The PDK used here is ASAP7 with modified .lib files: the timing, capacitance and power values were changed, while the .lef, .gds and wire RC files are unchanged. All results below are for the modified .lib, and differ from what the original PDK gives.

**config.mk**
```make
export PLATFORM = asap7
export DESIGN_NAME = rawlcd_scan_flat
export DESIGN_NICKNAME = d
export VERILOG_FILES = /design/src/rtl/rawlcd_pkg.sv /design/src/rtl/rawlcd_if.sv /design/src/rtl/rawlcd_dclk_gen.sv /design/src/rtl/rawlcd_scan.sv /design/src/flat_wrapper.sv
export SDC_FILE = /design/constraint.sdc
export NUM_CORES = 1
export LEC_CHECK = 0
export BC_NLDM_LIB_FILES = /design/modified/asap7sc7p5t_AO_RVT_FF_nldm_211120.lib /design/modified/asap7sc7p5t_INVBUF_RVT_FF_nldm_220122.lib /design/modified/asap7sc7p5t_OA_RVT_FF_nldm_211120.lib /design/modified/asap7sc7p5t_SIMPLE_RVT_FF_nldm_211120.lib /design/modified/asap7sc7p5t_SEQ_RVT_FF_nldm_220123.lib
export BUFFER_PORTS_ARGS = -buffer_cell BUFx2_ASAP7_75t_R
export CAP_MARGIN = 25
export CORE_ASPECT_RATIO = 0.75
export CORE_UTILIZATION = 53
export CORNER = BC
export DETAILED_ROUTE_END_ITERATION = 16
export PLACE_DENSITY = 0.77
export SLEW_MARGIN = 10
export SYNTH_ARGS = -nofsm -noshare
export SYNTH_HDL_FRONTEND = slang
export SYNTH_SLANG_ARGS = --single-unit
```
**constraint.sdc**
```tcl
# times in ps, capacitances in fF
create_clock -name clk -period 280 [get_ports clk]
set_clock_uncertainty 5 [all_clocks]
set_input_delay 28 -clock clk [delete_from_list [all_inputs] [get_ports clk]]
set_output_delay 28 -clock clk [all_outputs]
set_load 2 [all_outputs]
```
**src/rtl/rawlcd_pkg.sv**
```systemverilog
// Shared types and helpers for the raw STN LCD scan generator.
// Holds the FSM state encoding, the FRC grayscale pattern table and a counter-width helper.
package rawlcd_pkg;

    typedef enum logic [1:0] {
        IDLE  = 2'd0,
        SHIFT = 2'd1,
        LATCH = 2'd2
    } state_e;

    // Indexed by {level, frame}: level 0 off, 3 on, 1 on in frame 0 only, 2 on in frames 1 and 2.
    localparam logic [15:0] FRC_PAT = 16'hF610;

    function automatic logic frc_bit(input logic [1:0] lvl, input logic [1:0] frame);
        return FRC_PAT[{lvl, frame}];
    endfunction

    // Bits needed to hold the values 0..n-1, never less than one.
    function automatic int unsigned rl_clog2(input int unsigned n);
        int unsigned w;
        w = 1;
        while ((32'd1 << w) < n) w = w + 1;
        return w;
    endfunction

endpackage

```
**src/rtl/rawlcd_if.sv**
```systemverilog
// Pixel-word stream from the frame-buffer reader into the scan generator.
// master = word source, slave = rawlcd_scan.
interface rawlcd_if #(
    parameter int unsigned PIX_W = 4
) ();
    logic             pix_valid;
    logic [PIX_W-1:0] pix_data;
    logic             pix_ready;

    modport master (output pix_valid, output pix_data, input  pix_ready);
    modport slave  (input  pix_valid, input  pix_data, output pix_ready);
endinterface

```
**src/rtl/rawlcd_dclk_gen.sv**
```systemverilog
// Shift-clock phase divider: one 2*DCLK_DIV-clk period per pixel word.
// Phase restarts at zero whenever run_i drops, so every SHIFT entry begins with a rise strobe.
module rawlcd_dclk_gen
    import rawlcd_pkg::*;
#(
    parameter int unsigned DCLK_DIV = 2
) (
    input  logic clk,
    input  logic rst_n,
    input  logic run_i,
    output logic rise_o,
    output logic fall_o,
    output logic last_o
);

    localparam int unsigned PER = 2 * DCLK_DIV;
    localparam int unsigned PW  = rl_clog2(PER);
    localparam logic [PW-1:0] PH_FALL = PW'(DCLK_DIV);
    localparam logic [PW-1:0] PH_LAST = PW'(PER - 1);

    logic [PW-1:0] ph_q, ph_d;

    always_comb begin
        ph_d = '0;
        if (run_i && ph_q != PH_LAST) ph_d = ph_q + 1'b1;
    end

    always_ff @(posedge clk or negedge rst_n) begin
        if (!rst_n) ph_q <= '0;
        else        ph_q <= ph_d;
    end

    assign rise_o = run_i && (ph_q == '0);
    assign fall_o = run_i && (ph_q == PH_FALL);
    assign last_o = run_i && (ph_q == PH_LAST);

endmodule

```
**src/rtl/rawlcd_scan.sv**
```systemverilog
// Timing generator / serialiser for controller-less passive-matrix LCD panels.
// Optional GRAY_FRC_EN: 2-bit pixels rendered by 3-frame frame-rate control.
module rawlcd_scan
    import rawlcd_pkg::*;
#(
    parameter int unsigned H_RES    = 320,
    parameter int unsigned V_RES    = 240,
    parameter int unsigned BUS_W    = 4,
    parameter int unsigned DCLK_DIV = 2,
    parameter int unsigned LP_W     = 4,
    parameter int unsigned M_LINES  = 0
) (
    input  logic             clk,
    input  logic             rst_n,
    input  logic             enable,
    rawlcd_if.slave          pix,
    output logic [BUS_W-1:0] data,
    output logic             dclk,
    output logic             lp,
    output logic             flm,
    output logic             m,
    output logic             sof,
    output logic             underrun
);

    localparam int unsigned WORDS = H_RES / BUS_W;
    localparam int unsigned CW    = rl_clog2(WORDS);
    localparam int unsigned RW    = rl_clog2(V_RES);
    localparam int unsigned LW    = rl_clog2(LP_W);
    localparam int unsigned MW    = rl_clog2((M_LINES == 0) ? 1 : M_LINES);

    localparam logic [CW-1:0] COL_LAST = CW'(WORDS - 1);
    localparam logic [RW-1:0] ROW_LAST = RW'(V_RES - 1);
    localparam logic [LW-1:0] LP_LAST  = LW'(LP_W - 1);
    localparam logic [MW-1:0] MC_LAST  = MW'((M_LINES == 0) ? 0 : M_LINES - 1);

    state_e            state_q;
    logic [CW-1:0]     col_q;
    logic [RW-1:0]     row_q;
    logic [LW-1:0]     lcnt_q;
    logic [MW-1:0]     mcnt_q;
    logic [BUS_W-1:0]  data_q;
    logic              dclk_q, lp_q, flm_q, m_q, sof_q, und_q;
    logic [BUS_W-1:0]  px_word;
    logic              rise, fall, last;
    logic              mline_end;

    rawlcd_dclk_gen #(
        .DCLK_DIV (DCLK_DIV)
    ) u_dclk (
        .clk    (clk),
        .rst_n  (rst_n),
        .run_i  (state_q == SHIFT),
        .rise_o (rise),
        .fall_o (fall),
        .last_o (last)
    );

    // The word is taken in the same clk that opens its dclk period.
    assign pix.pix_ready = rise;

`ifdef GRAY_FRC_EN
    logic [1:0] frc_q;

    always_comb begin
        px_word = '0;
        for (int unsigned i = 0; i < BUS_W; i++)
            px_word[i] = frc_bit(pix.pix_data[2*i +: 2], frc_q);
    end

    always_ff @(posedge clk or negedge rst_n) begin
        if (!rst_n)
            frc_q <= '0;
        else if (state_q == LATCH && lcnt_q == LP_LAST && row_q == ROW_LAST)
            frc_q <= (frc_q == 2'd2) ? 2'd0 : frc_q + 2'd1;
    end
`else
    assign px_word = pix.pix_data;
`endif

    assign mline_end = (M_LINES == 0) ? (row_q == ROW_LAST) : (mcnt_q == MC_LAST);

    always_ff @(posedge clk or negedge rst_n) begin
        if (!rst_n) begin
            state_q <= IDLE;
            col_q   <= '0;
            row_q   <= '0;
            lcnt_q  <= '0;
            mcnt_q  <= '0;
            data_q  <= '0;
            dclk_q  <= 1'b0;
            lp_q    <= 1'b0;
            flm_q   <= 1'b0;
            m_q     <= 1'b0;
            sof_q   <= 1'b0;
            und_q   <= 1'b0;
        end else begin
            sof_q <= 1'b0;
            case (state_q)
                IDLE: begin
                    if (enable) begin
                        state_q <= SHIFT;
                        sof_q   <= 1'b1;
                        flm_q   <= 1'b1;
                        col_q   <= '0;
                        row_q   <= '0;
                    end
                end
                SHIFT: begin
                    if (rise) begin
                        data_q <= pix.pix_valid ? px_word : '0;
                        dclk_q <= 1'b1;
                        if (!pix.pix_valid) und_q <= 1'b1;
                    end
                    if (fall) dclk_q <= 1'b0;
                    if (last) begin
                        if (col_q == COL_LAST) begin
                            col_q   <= '0;
                            lcnt_q  <= '0;
                            lp_q    <= 1'b1;
                            state_q <= LATCH;
                        end else begin
                            col_q <= col_q + 1'b1;
                        end
                    end
                end
                LATCH: begin
                    if (lcnt_q == LP_LAST) begin
                        lp_q   <= 1'b0;
                        lcnt_q <= '0;
                        mcnt_q <= (mcnt_q == MC_LAST) ? '0 : mcnt_q + 1'b1;
                        if (mline_end) m_q <= ~m_q;
                        if (row_q == ROW_LAST) begin
                            row_q <= '0;
                            if (enable) begin
                                state_q <= SHIFT;
                                sof_q   <= 1'b1;
                                flm_q   <= 1'b1;
                            end else begin
                                state_q <= IDLE;
                                data_q  <= '0;
                                flm_q   <= 1'b0;
                            end
                        end else begin
                            row_q   <= row_q + 1'b1;
                            flm_q   <= 1'b0;
                            state_q <= SHIFT;
                        end
                    end else begin
                        lcnt_q <= lcnt_q + 1'b1;
                    end
                end
                default: state_q <= IDLE;
            endcase
        end
    end

    assign data     = data_q;
    assign dclk     = dclk_q;
    assign lp       = lp_q;
    assign flm      = flm_q;
    assign m        = m_q;
    assign sof      = sof_q;
    assign underrun = und_q;

endmodule

```
**src/flat_wrapper.sv**
```systemverilog
// flat-port wrapper written by rule: the top's interface ports become plain ports
module rawlcd_scan_flat import rawlcd_pkg::*;
#(
    parameter int unsigned H_RES    = 320,
    parameter int unsigned V_RES    = 240,
    parameter int unsigned BUS_W    = 4,
    parameter int unsigned DCLK_DIV = 2,
    parameter int unsigned LP_W     = 4,
    parameter int unsigned M_LINES  = 0
)
  (clk, rst_n, enable, data, dclk, lp, flm, m, sof, underrun, pix_pix_valid, pix_pix_data, pix_pix_ready);
  rawlcd_if #(.PIX_W(((4)))) pix_i ();
  input  logic clk;
  input  logic rst_n;
  input  logic enable;
  output logic [BUS_W-1:0] data;
  output logic dclk;
  output logic lp;
  output logic flm;
  output logic m;
  output logic sof;
  output logic underrun;
  input wire logic [$bits(pix_i.pix_valid)-1:0] pix_pix_valid;
  input wire logic [$bits(pix_i.pix_data)-1:0] pix_pix_data;
  output wire logic [$bits(pix_i.pix_ready)-1:0] pix_pix_ready;
  assign pix_i.pix_valid = pix_pix_valid;
  assign pix_i.pix_data = pix_pix_data;
  assign pix_pix_ready = pix_i.pix_ready;
  rawlcd_scan #(.H_RES(H_RES), .V_RES(V_RES), .BUS_W(BUS_W), .DCLK_DIV(DCLK_DIV), .LP_W(LP_W), .M_LINES(M_LINES)) u_core (.clk(clk), .rst_n(rst_n), .enable(enable), .pix(pix_i), .data(data), .dclk(dclk), .lp(lp), .flm(flm), .m(m), .sof(sof), .underrun(underrun));
endmodule
```
**asap7_excerpts/config.mk**
```make
# Excerpt of asap7/config.mk
# The design's config.mk overrides what is set with ?=.
export DONT_USE_CELLS          = *x1p*_ASAP7* *xp*_ASAP7*
export DONT_USE_CELLS          += SDF* ICG*
export MIN_ROUTING_LAYER       ?= M2
export MIN_CLK_ROUTING_LAYER   ?= M4
export MAX_ROUTING_LAYER       ?= M7
```
**asap7_excerpts/tech.lef**
```lef
# Excerpt of asap7/lef/asap7_tech_1x_201209.lef
LAYER M2
  TYPE ROUTING ;
  DIRECTION HORIZONTAL ;
  WIDTH 0.018 ;
  PITCH 0.045 0.036 ;
END M2
LAYER M3
  TYPE ROUTING ;
  DIRECTION VERTICAL ;
  PITCH 0.036 ;
  WIDTH 0.018 ;
END M3
LAYER M4
  TYPE ROUTING ;
  DIRECTION HORIZONTAL ;
  PITCH 0.048 ;
  WIDTH 0.024 ;
END M4
LAYER M5
  TYPE ROUTING ;
  DIRECTION VERTICAL ;
  PITCH 0.048 ;
  WIDTH 0.024 ;
END M5
LAYER M6
  TYPE ROUTING ;
  DIRECTION HORIZONTAL ;
  PITCH 0.064 ;
  WIDTH 0.032 ;
END M6
LAYER M7
  TYPE ROUTING ;
  DIRECTION VERTICAL ;
  PITCH 0.064 ;
  WIDTH 0.032 ;
  TYPE ROUTING ;
  DIRECTION VERTICAL ;
END M7
# Excerpt of asap7/lef/asap7sc7p5t_28_R_1x_220121a.lef
SITE asap7sc7p5t
  CLASS CORE ;
  SIZE 0.054 BY 0.270 ;
END asap7sc7p5t
```
**asap7_excerpts/setRC.tcl**
```tcl
# Excerpt of asap7/setRC.tcl
# kohm/um and fF/um, for estimates until the routed wires are extracted.
set_layer_rc -layer M2 -resistance 4.62311E-02 -capacitance 1.84542E-01
set_layer_rc -layer M3 -resistance 3.63251E-02 -capacitance 1.53955E-01
set_layer_rc -layer M4 -resistance 2.03083E-02 -capacitance 1.89434E-01
set_layer_rc -layer M5 -resistance 1.93005E-02 -capacitance 1.71593E-01
set_layer_rc -layer M6 -resistance 1.18619E-02 -capacitance 1.76146E-01
set_layer_rc -layer M7 -resistance 1.25311E-02 -capacitance 1.47030E-01
set_wire_rc -signal -resistance 3.23151E-02 -capacitance 1.73323E-01
set_wire_rc -clock -resistance 5.13971E-02 -capacitance 1.44549E-01
```
**asap7_excerpts/modified/cells.lib**
```liberty
/* modified .lib: these are not the original PDK's values */
/* An excerpt, not the whole library; the values are the modified ones that the flow read. Cells:
   for some kinds of gate, the type with the most total area after synthesis of run 1. It also
   covers part of the worst setup path after synthesis of run 1. Some of that path's arcs have their
   delay table, with only the index points near the path's slews and loads. Of an arc's conditions,
   only those that set its delay on the path are kept. The other tables are samples, cut to their
   first index points. Units and nominal conditions, the same in each file, are given once.
   Everything else is left out. */
/* /design/modified/asap7sc7p5t_AO_RVT_FF_nldm_211120.lib (modified) */
library (asap7sc7p5t_AO_RVT_FF_nldm_211120) {
  delay_model : table_lookup;
  capacitive_load_unit (1,ff);
  leakage_power_unit : "1pW";
  time_unit : "1ps";
  voltage_unit : "1V";
  nom_voltage : 0.77;
  lu_table_template (delay_template_7x7_x1) {
    variable_1 : input_net_transition;
    variable_2 : total_output_net_capacitance;
  }
  cell (AO21x1_ASAP7_75t_R) {
    area : 0.08748;
    leakage_power () {
      value : 101.699;
    }
    pin (Y) {
      direction : output;
      function : "(A1 * A2) + (B)";
    }
    pin (A1) {
      direction : input;
      capacitance : 0.446406;
    }
    pin (A2) {
      direction : input;
      capacitance : 0.456605;
    }
    pin (B) {
      direction : input;
      capacitance : 0.456813;
    }
  }
  cell (AO22x2_ASAP7_75t_R) {
    area : 0.1458;
    pin (Y) {
      direction : output;
      function : "(A1 * A2) + (B1 * B2)";
      timing () {
        related_pin : "B1";
        timing_sense : positive_unate;
        timing_type : combinational;
        when : "(!A1 * A2 * B2)";
        cell_fall (delay_template_7x7_x1) {
          index_1 ("20, 40, 80");
          index_2 ("1.44, 2.88");
          values ( \
            "38.4578, 42.5698", \
            "47.4752, 51.6885", \
            "60.1237, 64.5519" \
          );
        }
      }
    }
    pin (A1) {
      direction : input;
      capacitance : 0.412347;
    }
    pin (A2) {
      direction : input;
      capacitance : 0.448159;
    }
    pin (B1) {
      direction : input;
      capacitance : 0.438754;
    }
    pin (B2) {
      direction : input;
      capacitance : 0.467112;
    }
  }
  cell (AO32x1_ASAP7_75t_R) {
    area : 0.11664;
    pin (Y) {
      direction : output;
      function : "(A1 * A2 * A3) + (B1 * B2)";
      timing () {
        related_pin : "A3";
        timing_sense : positive_unate;
        timing_type : combinational;
        when : "(A1 * A2 * B1 * !B2)";
        cell_fall (delay_template_7x7_x1) {
          index_1 ("5, 10, 20");
          index_2 ("0.72, 1.44, 2.88, 5.76");
          values ( \
            "35.7653, 39.8167, 46.5476, 58.4134", \
            "37.6967, 41.757, 48.5212, 60.3922", \
            "41.6485, 45.7099, 52.4603, 64.3529" \
          );
        }
      }
    }
    pin (A1) {
      direction : input;
      capacitance : 0.400272;
    }
    pin (A2) {
      direction : input;
      capacitance : 0.338211;
    }
    pin (A3) {
      direction : input;
      capacitance : 0.372563;
    }
    pin (B1) {
      direction : input;
      capacitance : 0.349854;
    }
    pin (B2) {
      direction : input;
      capacitance : 0.319024;
    }
  }
}
/* /design/modified/asap7sc7p5t_INVBUF_RVT_FF_nldm_220122.lib (modified) */
library (asap7sc7p5t_INVBUF_RVT_FF_nldm_211120) {
  lu_table_template (delay_template_7x7_x1) {
    variable_1 : input_net_transition;
    variable_2 : total_output_net_capacitance;
  }
  power_lut_template (power_template_7x7_x1) {
    variable_1 : input_transition_time;
    variable_2 : total_output_net_capacitance;
  }
  cell (BUFx2_ASAP7_75t_R) {
    area : 0.0729;
    leakage_power () {
      value : 92.1973;
    }
    pin (Y) {
      direction : output;
      function : "A";
      timing () {
        related_pin : "A";
        timing_sense : positive_unate;
        timing_type : combinational;
        cell_rise (delay_template_7x7_x1) {
          index_1 ("5, 10");
          index_2 ("1.44, 2.88, 5.76");
          values ( \
            "13.3463, 15.7516, 20.0168", \
            "14.95, 17.3492, 21.6169" \
          );
        }
      }
    }
    pin (A) {
      direction : input;
      capacitance : 0.461634;
    }
  }
  cell (INVx1_ASAP7_75t_R) {
    area : 0.04374;
    leakage_power () {
      value : 21.2005;
    }
    pin (Y) {
      direction : output;
      function : "!A";
      timing () {
        related_pin : "A";
        timing_sense : negative_unate;
        timing_type : combinational;
        cell_rise (delay_template_7x7_x1) {
          index_1 ("5, 10");
          index_2 ("0.72, 1.44");
          values ( \
            "5.66287, 7.81609", \
            "7.27438, 9.64965" \
          );
        }
      }
      internal_power () {
        related_pin : "A";
        rise_power (power_template_7x7_x1) {
          index_1 ("5, 10");
          index_2 ("0.72, 1.44, 2.88");
          values ( \
            "0.257588, 0.265292, 0.271613", \
            "0.248013, 0.25265, 0.257342" \
          );
        }
      }
    }
    pin (A) {
      direction : input;
      capacitance : 0.574321;
    }
  }
}
/* /design/modified/asap7sc7p5t_OA_RVT_FF_nldm_211120.lib (modified) */
library (asap7sc7p5t_OA_RVT_FF_nldm_211120) {
  lu_table_template (delay_template_7x7_x1) {
    variable_1 : input_net_transition;
    variable_2 : total_output_net_capacitance;
  }
  power_lut_template (power_template_7x7_x1) {
    variable_1 : input_transition_time;
    variable_2 : total_output_net_capacitance;
  }
  cell (OAI21x1_ASAP7_75t_R) {
    area : 0.11664;
    leakage_power () {
      value : 72.3439;
    }
    pin (Y) {
      direction : output;
      function : "(!A1 * !A2) + (!B)";
      timing () {
        related_pin : "A1";
        timing_sense : negative_unate;
        timing_type : combinational;
        cell_rise (delay_template_7x7_x1) {
          index_1 ("5, 10, 20");
          index_2 ("0.72, 1.44, 2.88");
          values ( \
            "7.16665, 8.96764, 12.4522", \
            "8.58175, 10.3545, 13.8497", \
            "10.9434, 13.136, 16.88" \
          );
        }
      }
      internal_power () {
        related_pin : "B";
        when : "(!A1 * A2)";
        rise_power (power_template_7x7_x1) {
          index_1 ("5, 10, 20");
          index_2 ("0.72, 1.44");
          values ( \
            "0.66353, 0.67636", \
            "0.648159, 0.6559", \
            "0.648342, 0.654218" \
          );
        }
      }
    }
    pin (A1) {
      direction : input;
      capacitance : 0.954192;
    }
    pin (A2) {
      direction : input;
      capacitance : 0.830768;
    }
    pin (B) {
      direction : input;
      capacitance : 1.06175;
    }
  }
}
/* /design/modified/asap7sc7p5t_SIMPLE_RVT_FF_nldm_211120.lib (modified) */
library (asap7sc7p5t_SIMPLE_RVT_FF_nldm_250407) {
  lu_table_template (delay_template_7x7) {
    variable_1 : input_net_transition;
    variable_2 : total_output_net_capacitance;
  }
  cell (AND3x1_ASAP7_75t_R) {
    area : 0.08748;
    cell_leakage_power : 51.5858;
    leakage_power () {
      value : 51.5858;
    }
    pin (Y) {
      direction : output;
      function : "(A * B * C)";
      timing () {
        related_pin : "A";
        timing_sense : positive_unate;
        timing_type : combinational;
        cell_rise (delay_template_7x7) {
          index_1 ("5, 10, 20");
          index_2 ("0.72, 1.44");
          values ( \
            "17.7982, 20.6908", \
            "19.2171, 22.0937", \
            "22.0297, 24.9214" \
          );
        }
      }
    }
    pin (A) {
      direction : input;
      capacitance : 0.705588;
    }
    pin (B) {
      direction : input;
      capacitance : 0.661443;
    }
    pin (C) {
      direction : input;
      capacitance : 0.69705;
    }
  }
  cell (NAND2x1_ASAP7_75t_R) {
    area : 0.08748;
    cell_leakage_power : 63.5298;
    leakage_power () {
      value : 63.5298;
    }
    pin (Y) {
      direction : output;
      function : "(!A) + (!B)";
      timing () {
        related_pin : "A";
        timing_sense : negative_unate;
        timing_type : combinational;
        cell_rise (delay_template_7x7) {
          index_1 ("5, 10");
          index_2 ("0.72, 1.44");
          values ( \
            "8.84063, 11.1232", \
            "10.7091, 13.0053" \
          );
        }
      }
    }
    pin (A) {
      direction : input;
      capacitance : 0.787655;
    }
    pin (B) {
      direction : input;
      capacitance : 0.788801;
    }
  }
  cell (NOR2x1_ASAP7_75t_R) {
    area : 0.08748;
    cell_leakage_power : 29.8174;
    leakage_power () {
      value : 29.8174;
    }
    pin (Y) {
      direction : output;
      function : "(!A * !B)";
      timing () {
        related_pin : "A";
        timing_sense : negative_unate;
        timing_type : combinational;
        cell_rise (delay_template_7x7) {
          index_1 ("5, 10");
          index_2 ("0.72, 1.44");
          values ( \
            "7.96274, 10.1797", \
            "9.39302, 11.6807" \
          );
        }
      }
    }
    pin (A) {
      direction : input;
      capacitance : 0.91513;
    }
    pin (B) {
      direction : input;
      capacitance : 0.92752;
    }
  }
  cell (OR2x2_ASAP7_75t_R) {
    area : 0.08748;
    cell_leakage_power : 76.8953;
    leakage_power () {
      value : 76.8953;
    }
    pin (Y) {
      direction : output;
      function : "(A) + (B)";
    }
    pin (A) {
      direction : input;
      capacitance : 0.545413;
    }
    pin (B) {
      direction : input;
      capacitance : 0.54344;
    }
  }
  cell (OR4x2_ASAP7_75t_R) {
    area : 0.11664;
    pin (Y) {
      direction : output;
      function : "(A) + (B) + (C) + (D)";
      timing () {
        related_pin : "A";
        timing_sense : positive_unate;
        timing_type : combinational;
        cell_fall (delay_template_7x7) {
          index_1 ("40, 80");
          index_2 ("2.88, 5.76");
          values ( \
            "65.1335, 73.5207", \
            "79.4376, 87.9627" \
          );
        }
      }
    }
    pin (A) {
      direction : input;
      capacitance : 0.624105;
    }
    pin (B) {
      direction : input;
      capacitance : 0.583271;
    }
    pin (C) {
      direction : input;
      capacitance : 0.581099;
    }
    pin (D) {
      direction : input;
      capacitance : 0.598229;
    }
  }
  cell (OR5x1_ASAP7_75t_R) {
    area : 0.11664;
    pin (Y) {
      direction : output;
      function : "(A) + (B) + (C) + (D) + (E)";
      timing () {
        related_pin : "D";
        timing_sense : positive_unate;
        timing_type : combinational;
        cell_fall (delay_template_7x7) {
          index_1 ("10, 20, 40, 80");
          index_2 ("0.72, 1.44");
          values ( \
            "51.4376, 56.5519", \
            "54.0994, 59.2135", \
            "58.5913, 63.752", \
            "64.7355, 70.0561" \
          );
        }
      }
    }
    pin (A) {
      direction : input;
      capacitance : 0.538973;
    }
    pin (B) {
      direction : input;
      capacitance : 0.496354;
    }
    pin (C) {
      direction : input;
      capacitance : 0.49445;
    }
    pin (D) {
      direction : input;
      capacitance : 0.494836;
    }
    pin (E) {
      direction : input;
      capacitance : 0.533567;
    }
  }
  cell (TIEHIx1_ASAP7_75t_R) {
    area : 0.04374;
    cell_leakage_power : 1.13295;
    leakage_power () {
      value : 1.13295;
    }
    pin (H) {
      direction : output;
      function : "1";
    }
  }
  cell (XOR2x2_ASAP7_75t_R) {
    area : 0.16038;
    cell_leakage_power : 201.882;
    leakage_power () {
      value : 201.882;
    }
    pin (Y) {
      direction : output;
      function : "(A * !B) + (!A * B)";
      timing () {
        related_pin : "A";
        timing_sense : non_unate;
        timing_type : combinational;
        cell_rise (delay_template_7x7) {
          index_1 ("5, 10");
          index_2 ("1.44, 2.88, 5.76");
          values ( \
            "23.7056, 26.3587, 30.875", \
            "25.2114, 27.8687, 32.3841" \
          );
        }
      }
    }
    pin (A) {
      direction : input;
      capacitance : 0.846452;
    }
    pin (B) {
      direction : input;
      capacitance : 0.919479;
    }
  }
}
/* /design/modified/asap7sc7p5t_SEQ_RVT_FF_nldm_220123.lib (modified) */
library (asap7sc7p5t_SEQ_RVT_FF_nldm_220123) {
  lu_table_template (delay_template_7x7) {
    variable_1 : input_net_transition;
    variable_2 : total_output_net_capacitance;
  }
  power_lut_template (passive_power_template_7x1) {
    variable_1 : input_transition_time;
  }
  cell (DFFASRHQNx1_ASAP7_75t_R) {
    area : 0.37908;
    leakage_power () {
      value : 194.484;
    }
    pin (QN) {
      direction : output;
      function : "IQN";
      timing () {
        related_pin : "CLK";
        timing_sense : non_unate;
        timing_type : rising_edge;
        cell_fall (delay_template_7x7) {
          index_1 ("5, 10");
          index_2 ("2.88, 5.76");
          values ( \
            "58.9133, 71.0513", \
            "60.8511, 72.9854" \
          );
        }
      }
    }
    pin (CLK) {
      direction : input;
      capacitance : 0.467931;
      internal_power () {
        when : "(!D * !RESETN * !SETN * !QN)";
        rise_power (passive_power_template_7x1) {
          index_1 ("5, 10, 20");
          values ( \
            "0.364605, 0.359329, 0.354219" \
          );
        }
      }
    }
    pin (D) {
      direction : input;
      capacitance : 0.579789;
    }
    pin (RESETN) {
      direction : input;
      capacitance : 0.746705;
    }
    pin (SETN) {
      direction : input;
      capacitance : 1.08295;
    }
    ff (IQN,IQNN) {
      clear : "!SETN";
      clocked_on : "CLK";
      next_state : "!D";
      preset : "!RESETN";
    }
  }
}
```
(results with the modified .lib)
======== Word-level counts from Yosys, hierarchy flattened ========
Index checks and enable logic that the tools add are counted.
storage, ports and cells
  register bits after elaboration ......... 31
  input bits .............................. 8
  logic and storage cells ................. 91
cells by class
  $add $sub $neg .......................... 4
  equal/unequal tests ..................... 15
  muxes and demuxes ....................... 39
  bitwise logic cells ..................... 2
  reduce and logical (&&, ||, !) cells .... 19
operators with widths
  cell                 number
  $mux 8               3
  $mux 7               3
  $mux 4               5
  $mux 2               8
  $pmux 8 s2           1
  $reduce_and 3->1     5
  $pmux 7 s2           1
  $mux 1               12
  $add 8x1->8 const B  1
  $eq 2x2->1 const B   4
  $eq 8x8->1 const B   1
  $ne 2x1->1 const B   4
  $ne 2x2->1 const B   4
  $pmux 4 s2           1
  $reduce_and 4->1     2
  $reduce_bool 2->1    4
  $add 7x1->7 const B  1
  $eq 7x7->1 const B   1
  $pmux 1 s2           3
  $pmux 2 s3           1
  $reduce_and 5->1     1
  $add 2x1->2 const B  2
  $logic_and 1x1->1    4
  $logic_not 2->1      2
  other kinds (4)      5

======== Logic depth before layout (Yosys ltp) ========
Gate-level depths: netlist of run 1.
  depth in word-level cells ............... 4
  gate-level depth with buffers ........... 7
  gate-level depth less buffers ........... 4

======== Cells and area by module ========
From an unflattened synthesis of run 1, not the netlist that was laid out.
second synthesis, totals
  cell total of the unflattened synthesis .. 181
  area, all modules ....................... 25.777 um2
modules (own cells, without submodules)
  module           instances  cells each  area an instance (um2)  seq. area each (um2)
  rawlcd_scan      1          170         24.144                  10.993
  rawlcd_dclk_gen  1          11          1.633                   0.758

======== Worst setup path before layout of run 1 ========
Ideal clock, no wire load.
  path kind ............................... register to register
  start ................................... reg u_core.row_q[0]
  end ..................................... reg u_core.data_q[0] (netlist: u_core.data[0])
  library setup time ...................... 7.9 ps
  data arrival time ....................... 266.1 ps
  required time ........................... 267.1 ps
  path slack .............................. 1.0 ps
  cell stages (with the launch flop) ...... 5
  buffers on the path ..................... 0
  clock period less this slack ............ 279.0 ps
  cells stage by stage .................... DFFASRHQNx1 -> OR4x2 -> OR5x1 -> AO32x1 -> AO22x2
on the way
  longest elaborated chain between the ends .. 3
RTL lines
  what                               RTL line            source
  start: declaration                 rawlcd_scan.sv:39   logic [RW-1:0] row_q;
  start signal: assignment           rawlcd_scan.sv:145  row_q <= row_q + 1'b1;
  $eq 8x8->1                         rawlcd_scan.sv:133  if (row_q == ROW_LAST) begin
  $ne 2x1->1 (no source line)        --
  $reduce_and 5->1 (no source line)  --
  end signal: assignment             rawlcd_scan.sv:111  data_q <= pix.pix_valid ? px_word : '0;
  end: declaration                   rawlcd_scan.sv:42   logic [BUS_W-1:0] data_q;
No other way between the ends.
A chain may end at the register's enable or synchronous reset.

======== Final worst setup path of run 1 ========
  start ................................... reg u_core.row_q[3]
  end ..................................... reg u_core.data_q[1] (netlist: u_core.data[1])
The elaborated chain is that of the path after synthesis.

======== Cells and area after synthesis of run 1, for the excerpt's cell types ========
instances and area
  library cell                   number  area (um2)
  DFFASRHQNx1                    31      11.751
  OAI21x1                        11      1.283
  INVx1                          22      0.962
  AO21x1                         9       0.787
  NAND2x1                        9       0.787
  BUFx2                          10      0.729
  AND3x1                         7       0.612
  AO22x2                         4       0.583
  OR2x2                          6       0.525
  NOR2x1                         5       0.437
  AO32x1                         3       0.350
  OR5x1                          3       0.350
  XOR2x2                         2       0.321
  OR4x2                          2       0.233
  TIEHIx1                        1       0.044
  types not in the excerpt (17)  41      4.738
  all cells                      166     24.494

======== Slew, load and delay along the worst setup path after synthesis of run 1 ========
Ideal clock, no wire load.
launch
  path kind ............................... register to register
  launch clock arrival .................... 0.0 ps
arcs
  library cell  pins       edges         slew at the input (ps)  load (fF)  arc delay (ps)
  DFFASRHQNx1   CLK to QN  rise to fall  0.0                     3.97       61.6
  OR4x2         A to Y     fall to fall  40.3                    3.89       68.2
  OR5x1         D to Y     fall to fall  30.3                    0.37       53.9
  AO32x1        A3 to Y    fall to fall  15.7                    1.73       45.4
  AO22x2        B1 to Y    fall to fall  22.2                    0.58       37.0
at the end point
  data arrival time ....................... 266.1 ps
  required time ........................... 267.1 ps
  path slack .............................. 1.0 ps

(results with the modified .lib)
==> results of run 1 <==
[how the worst max path moves through the flow]
stage                                             to  slack (ps)
after detailed placement  u_core.data[1]$_DFFE_PN0P_          18
after CTS                 u_core.data[1]$_DFFE_PN0P_          14
after global placement    u_core.data[1]$_DFFE_PN0P_          22
after floorplan           u_core.data[0]$_DFFE_PN0P_           1
final                     u_core.data[1]$_DFFE_PN0P_          13
after global routing      u_core.data[3]$_DFFE_PN0P_          11
[kinds of logic (layout without fill, tap and decap cells)]
group / count (synthesis) / after routing / synth area share, %
flops: 31 / 31 / 48.0
xor+xnor: 3 / 3 / 1.96
compound gates: 47 / 47 / 22.7
simple gates: 50 / 50 / 19.6
buf+inv: 34 / 64 / 7.62
other cells: 1 / 31 / 0.179
[per-stage QoR]
step	hold WS [ps]	worst slack (ps)	cell area (sq um)	util (%)
2_1_floorplan	1.70	1.04	25.8	-
3_3_place_gp	28.7	22.3	28.6	64.9
3_5_place_dp	28.8	18.1	28.6	64.9
4_1_cts	2.60	14.4	29.4	66.7
5_1_grt	1.09	11.1	29.4	66.7
6_report	2.39	13.5	29.4	66.7
[sequential cells by signal, indices dropped and copies added, names as in the netlist, 2 cells and up]
| signal | flops |
|---|---|
| u_core.col_q | 7 |
| u_core.row_q | 8 |
| u_core.data | 4 |
| u_core.lcnt_q | 2 |
| u_core.u_dclk.ph_q | 2 |
| u_core.state_q | 2 |
[final cells by class]
class,instances,area [sq um]
Clock buffer,6,0.481
Clock inverter,1,0.0729
Fill cell,217,14.7
Inverter,23,1.02
Multi-Input combinational cell,100,10.8
Sequential cell,31,11.8
Tap cell,42,1.22
Tie cell,31,1.36
Timing Repair Buffer,34,2.67
[metal layers]
layer / vias to the layer above / global-route usage (%)
M1: 662 / -
M2: 967 / 17.4
M3: 106 / 13.3
M4: 13 / 2.29
M5: 0 / 1.79
M6: 0 / 0
M7: - / 0
[worst max-delay path: stages, from the launching register on]
cell	delay, ps
DFFASRHQNx1_ASAP7_75t_R	59
OR4x2_ASAP7_75t_R	55
OR5x1_ASAP7_75t_R	53
AO32x1_ASAP7_75t_R	49
AO22x2_ASAP7_75t_R	40
[power breakdown]
part           switching, W  total, W  internal [W]
Clock             0.0000514  0.000117     0.0000661
Combinational      0.000134  0.000358      0.000224
Sequential        0.0000308  0.000255      0.000224
[Yosys cell counts, types with 2 or more instances]
cell	n
DFFASRHQNx1_ASAP7_75t_R	31
INVx1_ASAP7_75t_R	22
OR4x2_ASAP7_75t_R	2
OA21x2_ASAP7_75t_R	5
OA31x2_ASAP7_75t_R	2
AOI21x1_ASAP7_75t_R	2
AND3x1_ASAP7_75t_R	7
OAI21x1_ASAP7_75t_R	11
AO21x1_ASAP7_75t_R	9
AO22x2_ASAP7_75t_R	4
XOR2x2_ASAP7_75t_R	2
BUFx2_ASAP7_75t_R	10
OA211x2_ASAP7_75t_R	8
NAND2x1_ASAP7_75t_R	9
AND2x2_ASAP7_75t_R	4
AO32x1_ASAP7_75t_R	3
AND4x1_ASAP7_75t_R	2
OR2x2_ASAP7_75t_R	6
OR5x1_ASAP7_75t_R	3
OR3x1_ASAP7_75t_R	4
OR4x1_ASAP7_75t_R	4
OR3x4_ASAP7_75t_R	2
NOR2x1_ASAP7_75t_R	5
==> metrics.md, run 1 <==
| Metric | Value |
|---|---|
| Status | finished, final reports clean |
| CTS H-Tree Depth | 2 |
| Final setup viols | 0 |
| Number of clock buffers inserted by TritonCTS | 5 |
| YS warnings | 1 |
| Number of global-route vias before repair | 1,573 |
| PortBufs | 18 |
| Count of distinct cell types in the synthesized netlist | 32 |
| Boundary pin count | 19 |
| Worst r2r src | u_core.row_q[3]$_DFFE_PN0P_ |
| Clock buffer depth | 2 |
| Routed vias | around 1,700 |
| Clock latency on the worst-skew pair | about 36 ps |
| Number of setup buffers added after CTS | 0 |
| Fraction of layout instances using a drive strength above 1 | approximately a third |
| Measured slew at the worst slew-check pin | 103 ps |
| Clock transition at the registers of the reported paths | roughly 21 ps |
| NumNets Final | roughly 230 |
| Capturing point of the worst reg2reg path | u_core.data[1]$_DFFE_PN0P_ |
| Width of the die | just under 10 um |
| GR Util All Layers | just over 7% |
| Min cycle time layout | around 270 ps |
| DRC | 0 |
| Highest routing layer actually used | M5 |
| First-pass GRT wire length | a little over 700 um |
| Post-synthesis instance total | between 150 and 200 |
| Routed length per placed instance | around 1.6 um |
| Worst-case vdd ir drop | 0.00642 V |
| Max-cap check violation count | 0 |
| Fin crit share | between 90% and 100% |
| GRT overflow | 0 |
| Endpoints failing hold | 0 |
| Effective utilization at floorplan | approximately 56% |
| Largest net degree at the start of global routing | 32 |
| Initial detailed-routing violation count | 31 |
| Beginning of the critical path | u_core.row_q[3]$_DFFE_PN0P_ |
| Critical path endpoint category | flop |
| Finished Layout Cells | between 200 and 300 |
| Floorplan die height | ~7.9 um |
| Crit start category | flop |
| Leak Pwr | 14.1 nW |
| Slack of the worst reg-to-reg path | 13 ps |
| Critical path arrival | around 290 ps |
| M4 WL | 42 um |
| Class of the tightest hold or removal check | in -> async |
| Leading post-synthesis cells by cell area | DFFASRHQNx1_ASAP7_75t_R 48%, OAI21x1_ASAP7_75t_R 5.2%, INVx1_ASAP7_75t_R 3.9%, OA211x2_ASAP7_75t_R 3.8%, AO21x1_ASAP7_75t_R 3.2% |
| M2 Wirelength | around 170 um |
| Cells on worst reg2reg path | 4 |
| Master cell of the clock root buffer | BUFx2_ASAP7_75t_R |
| Total half-perimeter wirelength after legalization and detailed placement | ~320 um |
| Worst slew margin | 67.9% |
| Register area share after synthesis | 48.0% |
| Amount of wire on M3 after detailed routing | 191 um |
| Average vias per placed instance | ~6.5 |
| Critical path start-end classification | reg -> reg |
| Overall power after layout | 0.000731 W |
| Diode insertion count for antenna repair | 0 |
| Setup repair after global routing missed its margin | no |
| TritonCTS clock tree | built |
| Async S/R FF share, synth | 100% |
| Power density relative to cell area | about 25,000 nW/um^2 |
| Cts repair resizes | 0 |
| Number of core rows | 21 |
| Floorplan Core Area | ~44 sq um |
| Post-Place Cells | between 200 and 300 |
| Required arrival time at the worst endpoint | approximately 310 ps |
| Final Routed Wirelength | approximately 420 um |
| Layout Area Growth over Synthesis | 20.1% |
| Synthesized area | around 24 sq um |
| Top fanout value on the critical path | 4 |
| Top FF cell, synth | DFFASRHQNx1_ASAP7_75t_R |
| TritonRoute pass-1 iters | 3 |
| Synthesized area per cell | between 0.1 and 0.15 sq um |
| Global placement routability congestion | roughly 0.54 |
| Commonest non-fill, non-tap cells in the layout | 31 x DFFASRHQNx1_ASAP7_75t_R, 31 x TIEHIx1_ASAP7_75t_R, 26 x BUFx2_ASAP7_75t_R |
| Hold-fix buffer count after cts | 3 |
| ANT nets after route | 0 |
| Post-route setup TNS | 0 ps |
| Clock net sink count | 31 |
| Post-synth top area cell | DFFASRHQNx1_ASAP7_75t_R |
| Die area | about 80 sq um |
| Highest attainable clock frequency | approximately 3.8 GHz |
| Area share of the largest cell type after synthesis | a little under half |
| Slew Viols, Final | 0 |
| Flop and latch count out of synthesis | 31 |
No activity file was read; power rests on OpenSTA's default activity.
==> run 2: changes to the inputs <==
--- a/config.mk
+++ b/config.mk
@@ -8,7 +8,7 @@
 export BC_NLDM_LIB_FILES = /design/modified/asap7sc7p5t_AO_RVT_FF_nldm_211120.lib /design/modified/asap7sc7p5t_INVBUF_RVT_FF_nldm_220122.lib /design/modified/asap7sc7p5t_OA_RVT_FF_nldm_211120.lib /design/modified/asap7sc7p5t_SIMPLE_RVT_FF_nldm_211120.lib /design/modified/asap7sc7p5t_SEQ_RVT_FF_nldm_220123.lib
 export BUFFER_PORTS_ARGS = -buffer_cell BUFx2_ASAP7_75t_R
 export CAP_MARGIN = 25
-export CORE_ASPECT_RATIO = 0.75
+export CORE_ASPECT_RATIO = 1.4
 export CORE_UTILIZATION = 53
 export CORNER = BC
 export DETAILED_ROUTE_END_ITERATION = 16
(results with the modified .lib)
==> run 2 against run 1 <==
Net effect: non-clock buffer count rose by 5; die area is 0.13% higher; sequential share of layout area down 1.2 points; cell count rose by 8.2%; core utilization is 1.5 points higher.
==> metrics.md, run 2 (same netlist as run 1, synthesis figures left out) <==
| Metric | Value |
|---|---|
| Status | finished, final reports clean |
| Hold slack | 2.21 ps |
| Commonest non-fill, non-tap cells in the layout | 31 x DFFASRHQNx1_ASAP7_75t_R, 31 x TIEHIx1_ASAP7_75t_R, 30 x BUFx2_ASAP7_75t_R |
| Post-Place Cells | approximately 280 |
| NumNets Final | around 240 |
| Final Routed Wirelength | roughly 470 um |
| TritonCTS clock tree | built |
| GR Util All Layers | about 7.6% |
| TritonRoute pass-1 iters | 3 |
| Endpoints failing hold | 0 |
| Number of global-route vias before repair | roughly 1,700 |
| Diode insertion count for antenna repair | 0 |
| Die area | 77.8 sq um |
| Critical path arrival | about 290 ps |
| Critical path start-end classification | reg -> reg |
| Overall power after layout | 0.000739 W |
| Final setup viols | 0 |
| M4 WL | around 34 um |
| Slowest cell on the critical path | DFFASRHQNx1_ASAP7_75t_R |
| Average vias per placed instance | 6.05 |
| Fin crit share | a little over nine tenths |
| Finished Layout Cells | just under 300 |
| Routed length per placed instance | around 1.6 um |
| Boundary pin count | 19 |
| Clock net sink count | 31 |
| Number of clock buffers inserted by TritonCTS | 5 |
| Setup repair after global routing missed its margin | no |
| DRC | 0 |
| Top fanout value on the critical path | 4 |
| Post-route setup TNS | 0 ps |
| Clock transition at the registers of the reported paths | 23 ps |
| Max-cap check violation count | 0 |
| Layout Area Growth over Synthesis | 23.6% |
| ANT nets after route | 0 |
| Worst slew margin | between 70% and 80% |
| M2 Wirelength | about 140 um |
| Width of the die | 7.75 um |
| Max stage delay on crit path | 60 ps |
| GRT overflow | 0 |
| Clock latency on the worst-skew pair | ~38 ps |
| Total half-perimeter wirelength after legalization and detailed placement | ~360 um |
| First-pass GRT wire length | between 700 and 800 um |
| Crit start category | flop |
| Clock buffer depth | 2 |
| Fraction of layout instances using a drive strength above 1 | 36.6% |
| Global placement routability congestion | 0.499 |
| Class of the tightest hold or removal check | in -> async |
| Highest attainable clock frequency | 3.77 GHz |
| Largest register by flop count | u_core.row_q |
| Flip-flop count of the largest register, all copies and words added | 8 |
| Post-placement cell area | 29.2 sq um |
| Master cell of the clock root buffer | BUFx2_ASAP7_75t_R |
| Min cycle time layout | 265 ps |
| Critical path endpoint category | flop |
| Worst-case vdd ir drop | 0.0104 V |
| Amount of wire on M3 after detailed routing | roughly 280 um |
| CTS H-Tree Depth | 2 |
| Floorplan Core Area | about 44 sq um |
| Required arrival time at the worst endpoint | slightly above 300 ps |
| Slew Viols, Final | 0 |
| Routed vias | about 1,800 |
| Floorplan die height | about 10 um |
| Cells on worst reg2reg path | 4 |
| Measured slew at the worst slew-check pin | between 90 and 100 ps |
| Initial detailed-routing violation count | between 50 and 60 |
| Leak Pwr | 14.3 nW |
| Number of core rows | 29 |
| Largest net degree at the start of global routing | 32 |
| Power density relative to cell area | ~24,000 nW/um^2 |
| Effective utilization at floorplan | 55.2% |
| PortBufs | 18 |
| Non-Filler Cell Area, Final | between 30 and 40 sq um |
| Critical path cell sequence | OR4x2 > OR5x1 > AO32x1 > AO22x2 |
run 2: where the power goes:
group / internal, W / switching, W / total [W] / leakage (nW)
Clock: 0.0000559 / 0.0000570 / 0.000113 / 0.326
Combinational: 0.000235 / 0.000136 / 0.000371 / 10.5
Sequential: 0.000224 / 0.0000309 / 0.000255 / 3.48
Total: 0.000515 / 0.000224 / 0.000739 / 14.3
run 2: worst max-delay path: cells and delay by family (launching register included):
family | cells | cell delay (ps)
DFF | 1 | 60
and+or+nand+nor | 2 | 107
AOI/OAI and AO/OA | 2 | 89
run 2: metal layers:
layer | GRT usage (%) | share of wire [%] | vias to the layer above
M4 | 2.10 | 7.2 | 17
M5 | 2.79 | 3.8 | 0
M6 | 0 | 0 | 0
M1 | - | - | 673
M7 | 0 | 0 | -
M2 | 14.0 | 30 | 972
M3 | 17.6 | 59 | 92
run 2: worst paths after layout:
path | to | slack (ps) | startpoint
worst max-delay path | u_core.data[2]$_DFFE_PN0P_ | 15 | u_core.row_q[3]$_DFFE_PN0P_
worst min-delay path | u_core.data[3]$_DFFE_PN0P_ | 2 | rst_n
worst max register to register | u_core.data[2]$_DFFE_PN0P_ | 15 | u_core.row_q[3]$_DFFE_PN0P_
worst min register to register | u_core.underrun$_DFFE_PN0P_ | 40 | u_core.underrun$_DFFE_PN0P_
max in group asynchronous | u_core.lcnt_q[1]$_DFFE_PN0P_ | 246 | rst_n
min in group clk | u_core.underrun$_DFFE_PN0P_ | 10 | pix_pix_valid
run 2: area by class of cell:
| class | instances | area (sq um) |
|---|---|---|
| tie cells | 31 | 1.36 |
| multi-input cells | 100 | 10.8 |
| clock buffers | 5 | 0.365 |
| flip-flops and latches | 31 | 11.8 |
| repair buffers | 39 | 3.05 |
| well taps | 58 | 1.69 |
| clock inverters | 3 | 0.219 |
| fillers | 232 | 14.1 |
| inverters | 23 | 1.02 |
run 2: repair_timing:
item                       in CTS  in global routing
setup endpoints to repair       0                  0
setup buffers                   0                  0
hold endpoints to repair       32                  4
resized for setup               0                  0
hold buffers                    3                  4
run 2: per-stage QoR:
stage	utilization [%]	setup WS [ps]
floorplan	-	1.04
detailed placement	65.7	18.4
finish	68.2	15.0
global route	68.2	9.23
global placement	65.7	21.7
CTS	67.6	14.9
==> run 3: changes to the inputs <==
--- a/config.mk
+++ b/config.mk
@@ -16,4 +16,6 @@
 export SLEW_MARGIN = 10
 export SYNTH_ARGS = -nofsm -noshare
 export SYNTH_HDL_FRONTEND = slang
+export SYNTH_HIERARCHICAL = 1
+export SYNTH_MINIMUM_KEEP_SIZE = 0
 export SYNTH_SLANG_ARGS = --single-unit
(results with the modified .lib)
==> run 3 against run 2 <==
Net effect: maximum frequency shrank 1.1%; flip-flop and latch count unchanged; register-to-register slack got worse by 3 ps; sequential share of layout area is 1.4 points lower; global-route usage decreased by 0.29 points; synthesized cell count up 9.0%.
==> metrics.md, run 3 <==
| Metric | Value |
|---|---|
| Slew Viols, Final | 0 |
| Top FF cell, synth | DFFASRHQNx1_ASAP7_75t_R |
| Critical path arrival | between 200 and 300 ps |
| TritonRoute pass-1 iters | 3 |
| Critical path cell sequence | OR5x1 > OR4x2 > AOI22x1 > OA21x2 |
| Critical path start-end classification | reg -> reg |
| Max-cap check violation count | 0 |
| NumNets Final | 250 |
| Number of global-route vias before repair | roughly 1,800 |
| Die area | ~80 sq um |
| Worst slew margin | 68.9% |
| Diode insertion count for antenna repair | 0 |
| Largest register by flop count | u_core/row_q |
| Worst-case vdd ir drop | ~0.010 V |
| Most common cell in the netlist | DFFASRHQNx1_ASAP7_75t_R |
| Highest attainable clock frequency | 3.73 GHz |
| Hold slack | slightly below 3 ps |
| Internal power component | about 0.00048 W |
| Critical path endpoint category | flop |
| Number of core rows | 30 |
| Register area share after synthesis | 45.6% |
| Sequential fraction of design power | a little under a third |
| CTS H-Tree Depth | 2 |
| Max stage delay on crit path | 67 ps |
| Commonest non-fill, non-tap cells in the layout | 31 x DFFASRHQNx1_ASAP7_75t_R, 31 x TIEHIx1_ASAP7_75t_R, 28 x INVx1_ASAP7_75t_R |
| M2 Wirelength | 154 um |
| Leading post-synthesis cells by cell area | DFFASRHQNx1_ASAP7_75t_R 46%, OA21x2_ASAP7_75t_R 5.1%, INVx1_ASAP7_75t_R 4.8%, OAI21x1_ASAP7_75t_R 4.5%, AO21x1_ASAP7_75t_R 3.7% |
| YS warnings | 34 |
| Utilization of the core after routing | approximately 66% |
| Largest net degree at the start of global routing | 32 |
| Status | finished, final reports clean |
| Combinational power share | a little under half |
| Leak Pwr | between 10 and 15 nW |
| Routed length per placed instance | approximately 1.4 um |
| Clk network pwr share | a little over a fifth |
| Effective utilization at floorplan | a little over half |
| Initial detailed-routing violation count | 19 |
| Endpoints failing hold | 0 |
| Post-Place Cells | between 200 and 300 |
| Crit start category | flop |
| Clock transition at the registers of the reported paths | approximately 20 ps |
| Flop and latch count out of synthesis | 31 |
| Class of the tightest hold or removal check | in -> async |
| Setup repair after global routing missed its margin | no |
| M4 WL | 21 um |
| Width of the die | roughly 8 um |
| Flip-flop count of the largest register, all copies and words added | 8 |
| DRC | 0 |
| Post-synth top area cell | DFFASRHQNx1_ASAP7_75t_R |
| Post-synthesis instance total | 181 |
| Count of distinct cell types in the synthesized netlist | 35 |
| Slowest cell on the critical path | OR4x2_ASAP7_75t_R |
| ANT nets after route | 0 |
| Global placement routability congestion | 0.519 |
| Fin crit share | around 96% |
| Top fanout value on the critical path | 9 |
| Power density relative to cell area | 21,700 nW/um^2 |
| Finished Layout Cells | just over 300 |
| Synthesized area | 25.8 sq um |
| Min cycle time layout | around 270 ps |
| Clock net sink count | 31 |
| Floorplan die height | approximately 10 um |
| Clock buffer depth | 2 |
| Required arrival time at the worst endpoint | 297 ps |
| Synthesized area per cell | ~0.14 sq um |
| Clock latency on the worst-skew pair | 36 ps |
| Floorplan Core Area | between 40 and 50 sq um |
| GR Util All Layers | around 7.3% |
| Async S/R FF share, synth | 100% |
| Final setup viols | 0 |
| Fraction of power spent switching nets | just under 30% |
| Boundary pin count | 19 |
| Number of clock buffers inserted by TritonCTS | 5 |
| TritonCTS clock tree | built |
| Routed vias | 1,834 |
| Master cell of the clock root buffer | BUFx2_ASAP7_75t_R |
| Overall power after layout | about 0.00068 W |
| GRT overflow | 0 |
| PortBufs | 18 |
| Average vias per placed instance | 6.05 |
| Top cells by instance count after synthesis | 31 x DFFASRHQNx1_ASAP7_75t_R, 28 x INVx1_ASAP7_75t_R, 13 x OA21x2_ASAP7_75t_R |
| Total half-perimeter wirelength after legalization and detailed placement | approximately 340 um |
| Layout Area Growth over Synthesis | 21.8% |
| Amount of wire on M3 after detailed routing | 242 um |
| Switch Pwr | about 0.00020 W |
| Measured slew at the worst slew-check pin | approximately 100 ps |
| Fraction of layout instances using a drive strength above 1 | around a third |
| Area share of the largest cell type after synthesis | a little under half |
| Final Routed Wirelength | 439 um |
| First-pass GRT wire length | about 740 um |
## run 3: cell count changes in the layout (fill, tap and decap cells not counted), sizes merged, moves of 3 or more
cell / before / now
AO22: 4 / 0
OA21: 5 / 13
NOR2: 5 / 8
OA211: 8 / 3
BUF: 44 / 40
OR3: 6 / 11
INV: 26 / 29
AO222: 0 / 4
AND3: 7 / 10
NAND2: 9 / 4
## run 3: what timing repair did
item,4_1_cts,5_1_grt
setup buffers,0,0
hold buffers,3,0
resized for setup,0,0
hold endpoints to repair,32,0
## run 3: worst max-delay path, delay by kind of cell, from the launching register on
kind             cells  cell delay [ps]
AND/OR/NAND/NOR      2              127
flip-flops           1               61
AO/OA/AOI/OAI        2               59
## run 3: through the flow
| step | setup slack (ps) | instance area (sq um) | setup TNS (ps) |
|---|---|---|---|
| 4_1_cts | 12.6 | 31.4 | 0 |
| 3_5_place_dp | 16.1 | 30.5 | 0 |
| 5_1_grt | 3.62 | 31.4 | 0 |
| 6_report | 12.2 | 31.4 | 0 |
| 3_3_place_gp | 19.2 | 30.5 | 0 |
| 2_1_floorplan | -1.58 | 27.1 | -3.15 |
## run 3: final cells by class
type                       instances  area [sq um]
sequential                        31          11.8
multi-input combinational        112          12.1
inverter                          29          1.28
tie                               31          1.36
timing repair buffer              32          2.49
clock buffer                       8         0.700
tap                               60          1.75
fill                             277          15.8
## run 3: logic make-up (layout without fill, tap and decap cells)
| family | Yosys count | in the layout | share of synthesized area, % |
|---|---|---|---|
| simple gates | 58 | 58 | 21.3 |
| compound gates | 51 | 51 | 23.6 |
| buf+inv | 36 | 69 | 7.30 |
| flops | 31 | 31 | 45.6 |
| xor+xnor | 3 | 3 | 1.92 |
| other cells | 2 | 31 | 0.339 |
## run 3: routing by layer
layer / GRT usage [%] / vias to the layer above / share of wire (%)
M7: 0 / - / 0
M6: 0 / 0 / 0
M5: 3.52 / 0 / 4.8
M4: 1.59 / 21 / 4.8
M3: 16.4 / 78 / 55
M2: 14.0 / 1021 / 35
M1: - / 714 / -
## run 3: final timing paths
| check | from | slack (ps) | cells past startpoint | end |
|---|---|---|---|---|
| setup reg to reg | u_core/row_q[3]$_DFFE_PN0P_ | 12 | 4 | u_core/data[2]$_DFFE_PN0P_ |
| min in group clk | pix_pix_valid | 10 | 4 | u_core/underrun$_DFFE_PN0P_ |
| setup / recovery | u_core/row_q[3]$_DFFE_PN0P_ | 12 | 4 | u_core/data[2]$_DFFE_PN0P_ |
| hold reg to reg | u_core/underrun$_DFFE_PN0P_ | 38 | 1 | u_core/underrun$_DFFE_PN0P_ |
| max in group asynchronous | rst_n | 242 | 2 | u_core/state_q[0]$_DFFE_PN0P_ |
| hold / removal | rst_n | 3 | 2 | u_core/row_q[0]$_DFFE_PN0P_ |
## run 3: power by group through the flow
stage / sequential (W) / combinational, W / clock [W]
3_3_place_gp: 0.000216 / 0.000320 / 0
4_1_cts: 0.000212 / 0.000323 / 0.000148
5_1_grt: 0.000214 / 0.000333 / 0.000154
6_report: 0.000212 / 0.000322 / 0.000147
3_5_place_dp: 0.000217 / 0.000321 / 0
2_1_floorplan: 0.000213 / 0.000240 / 0
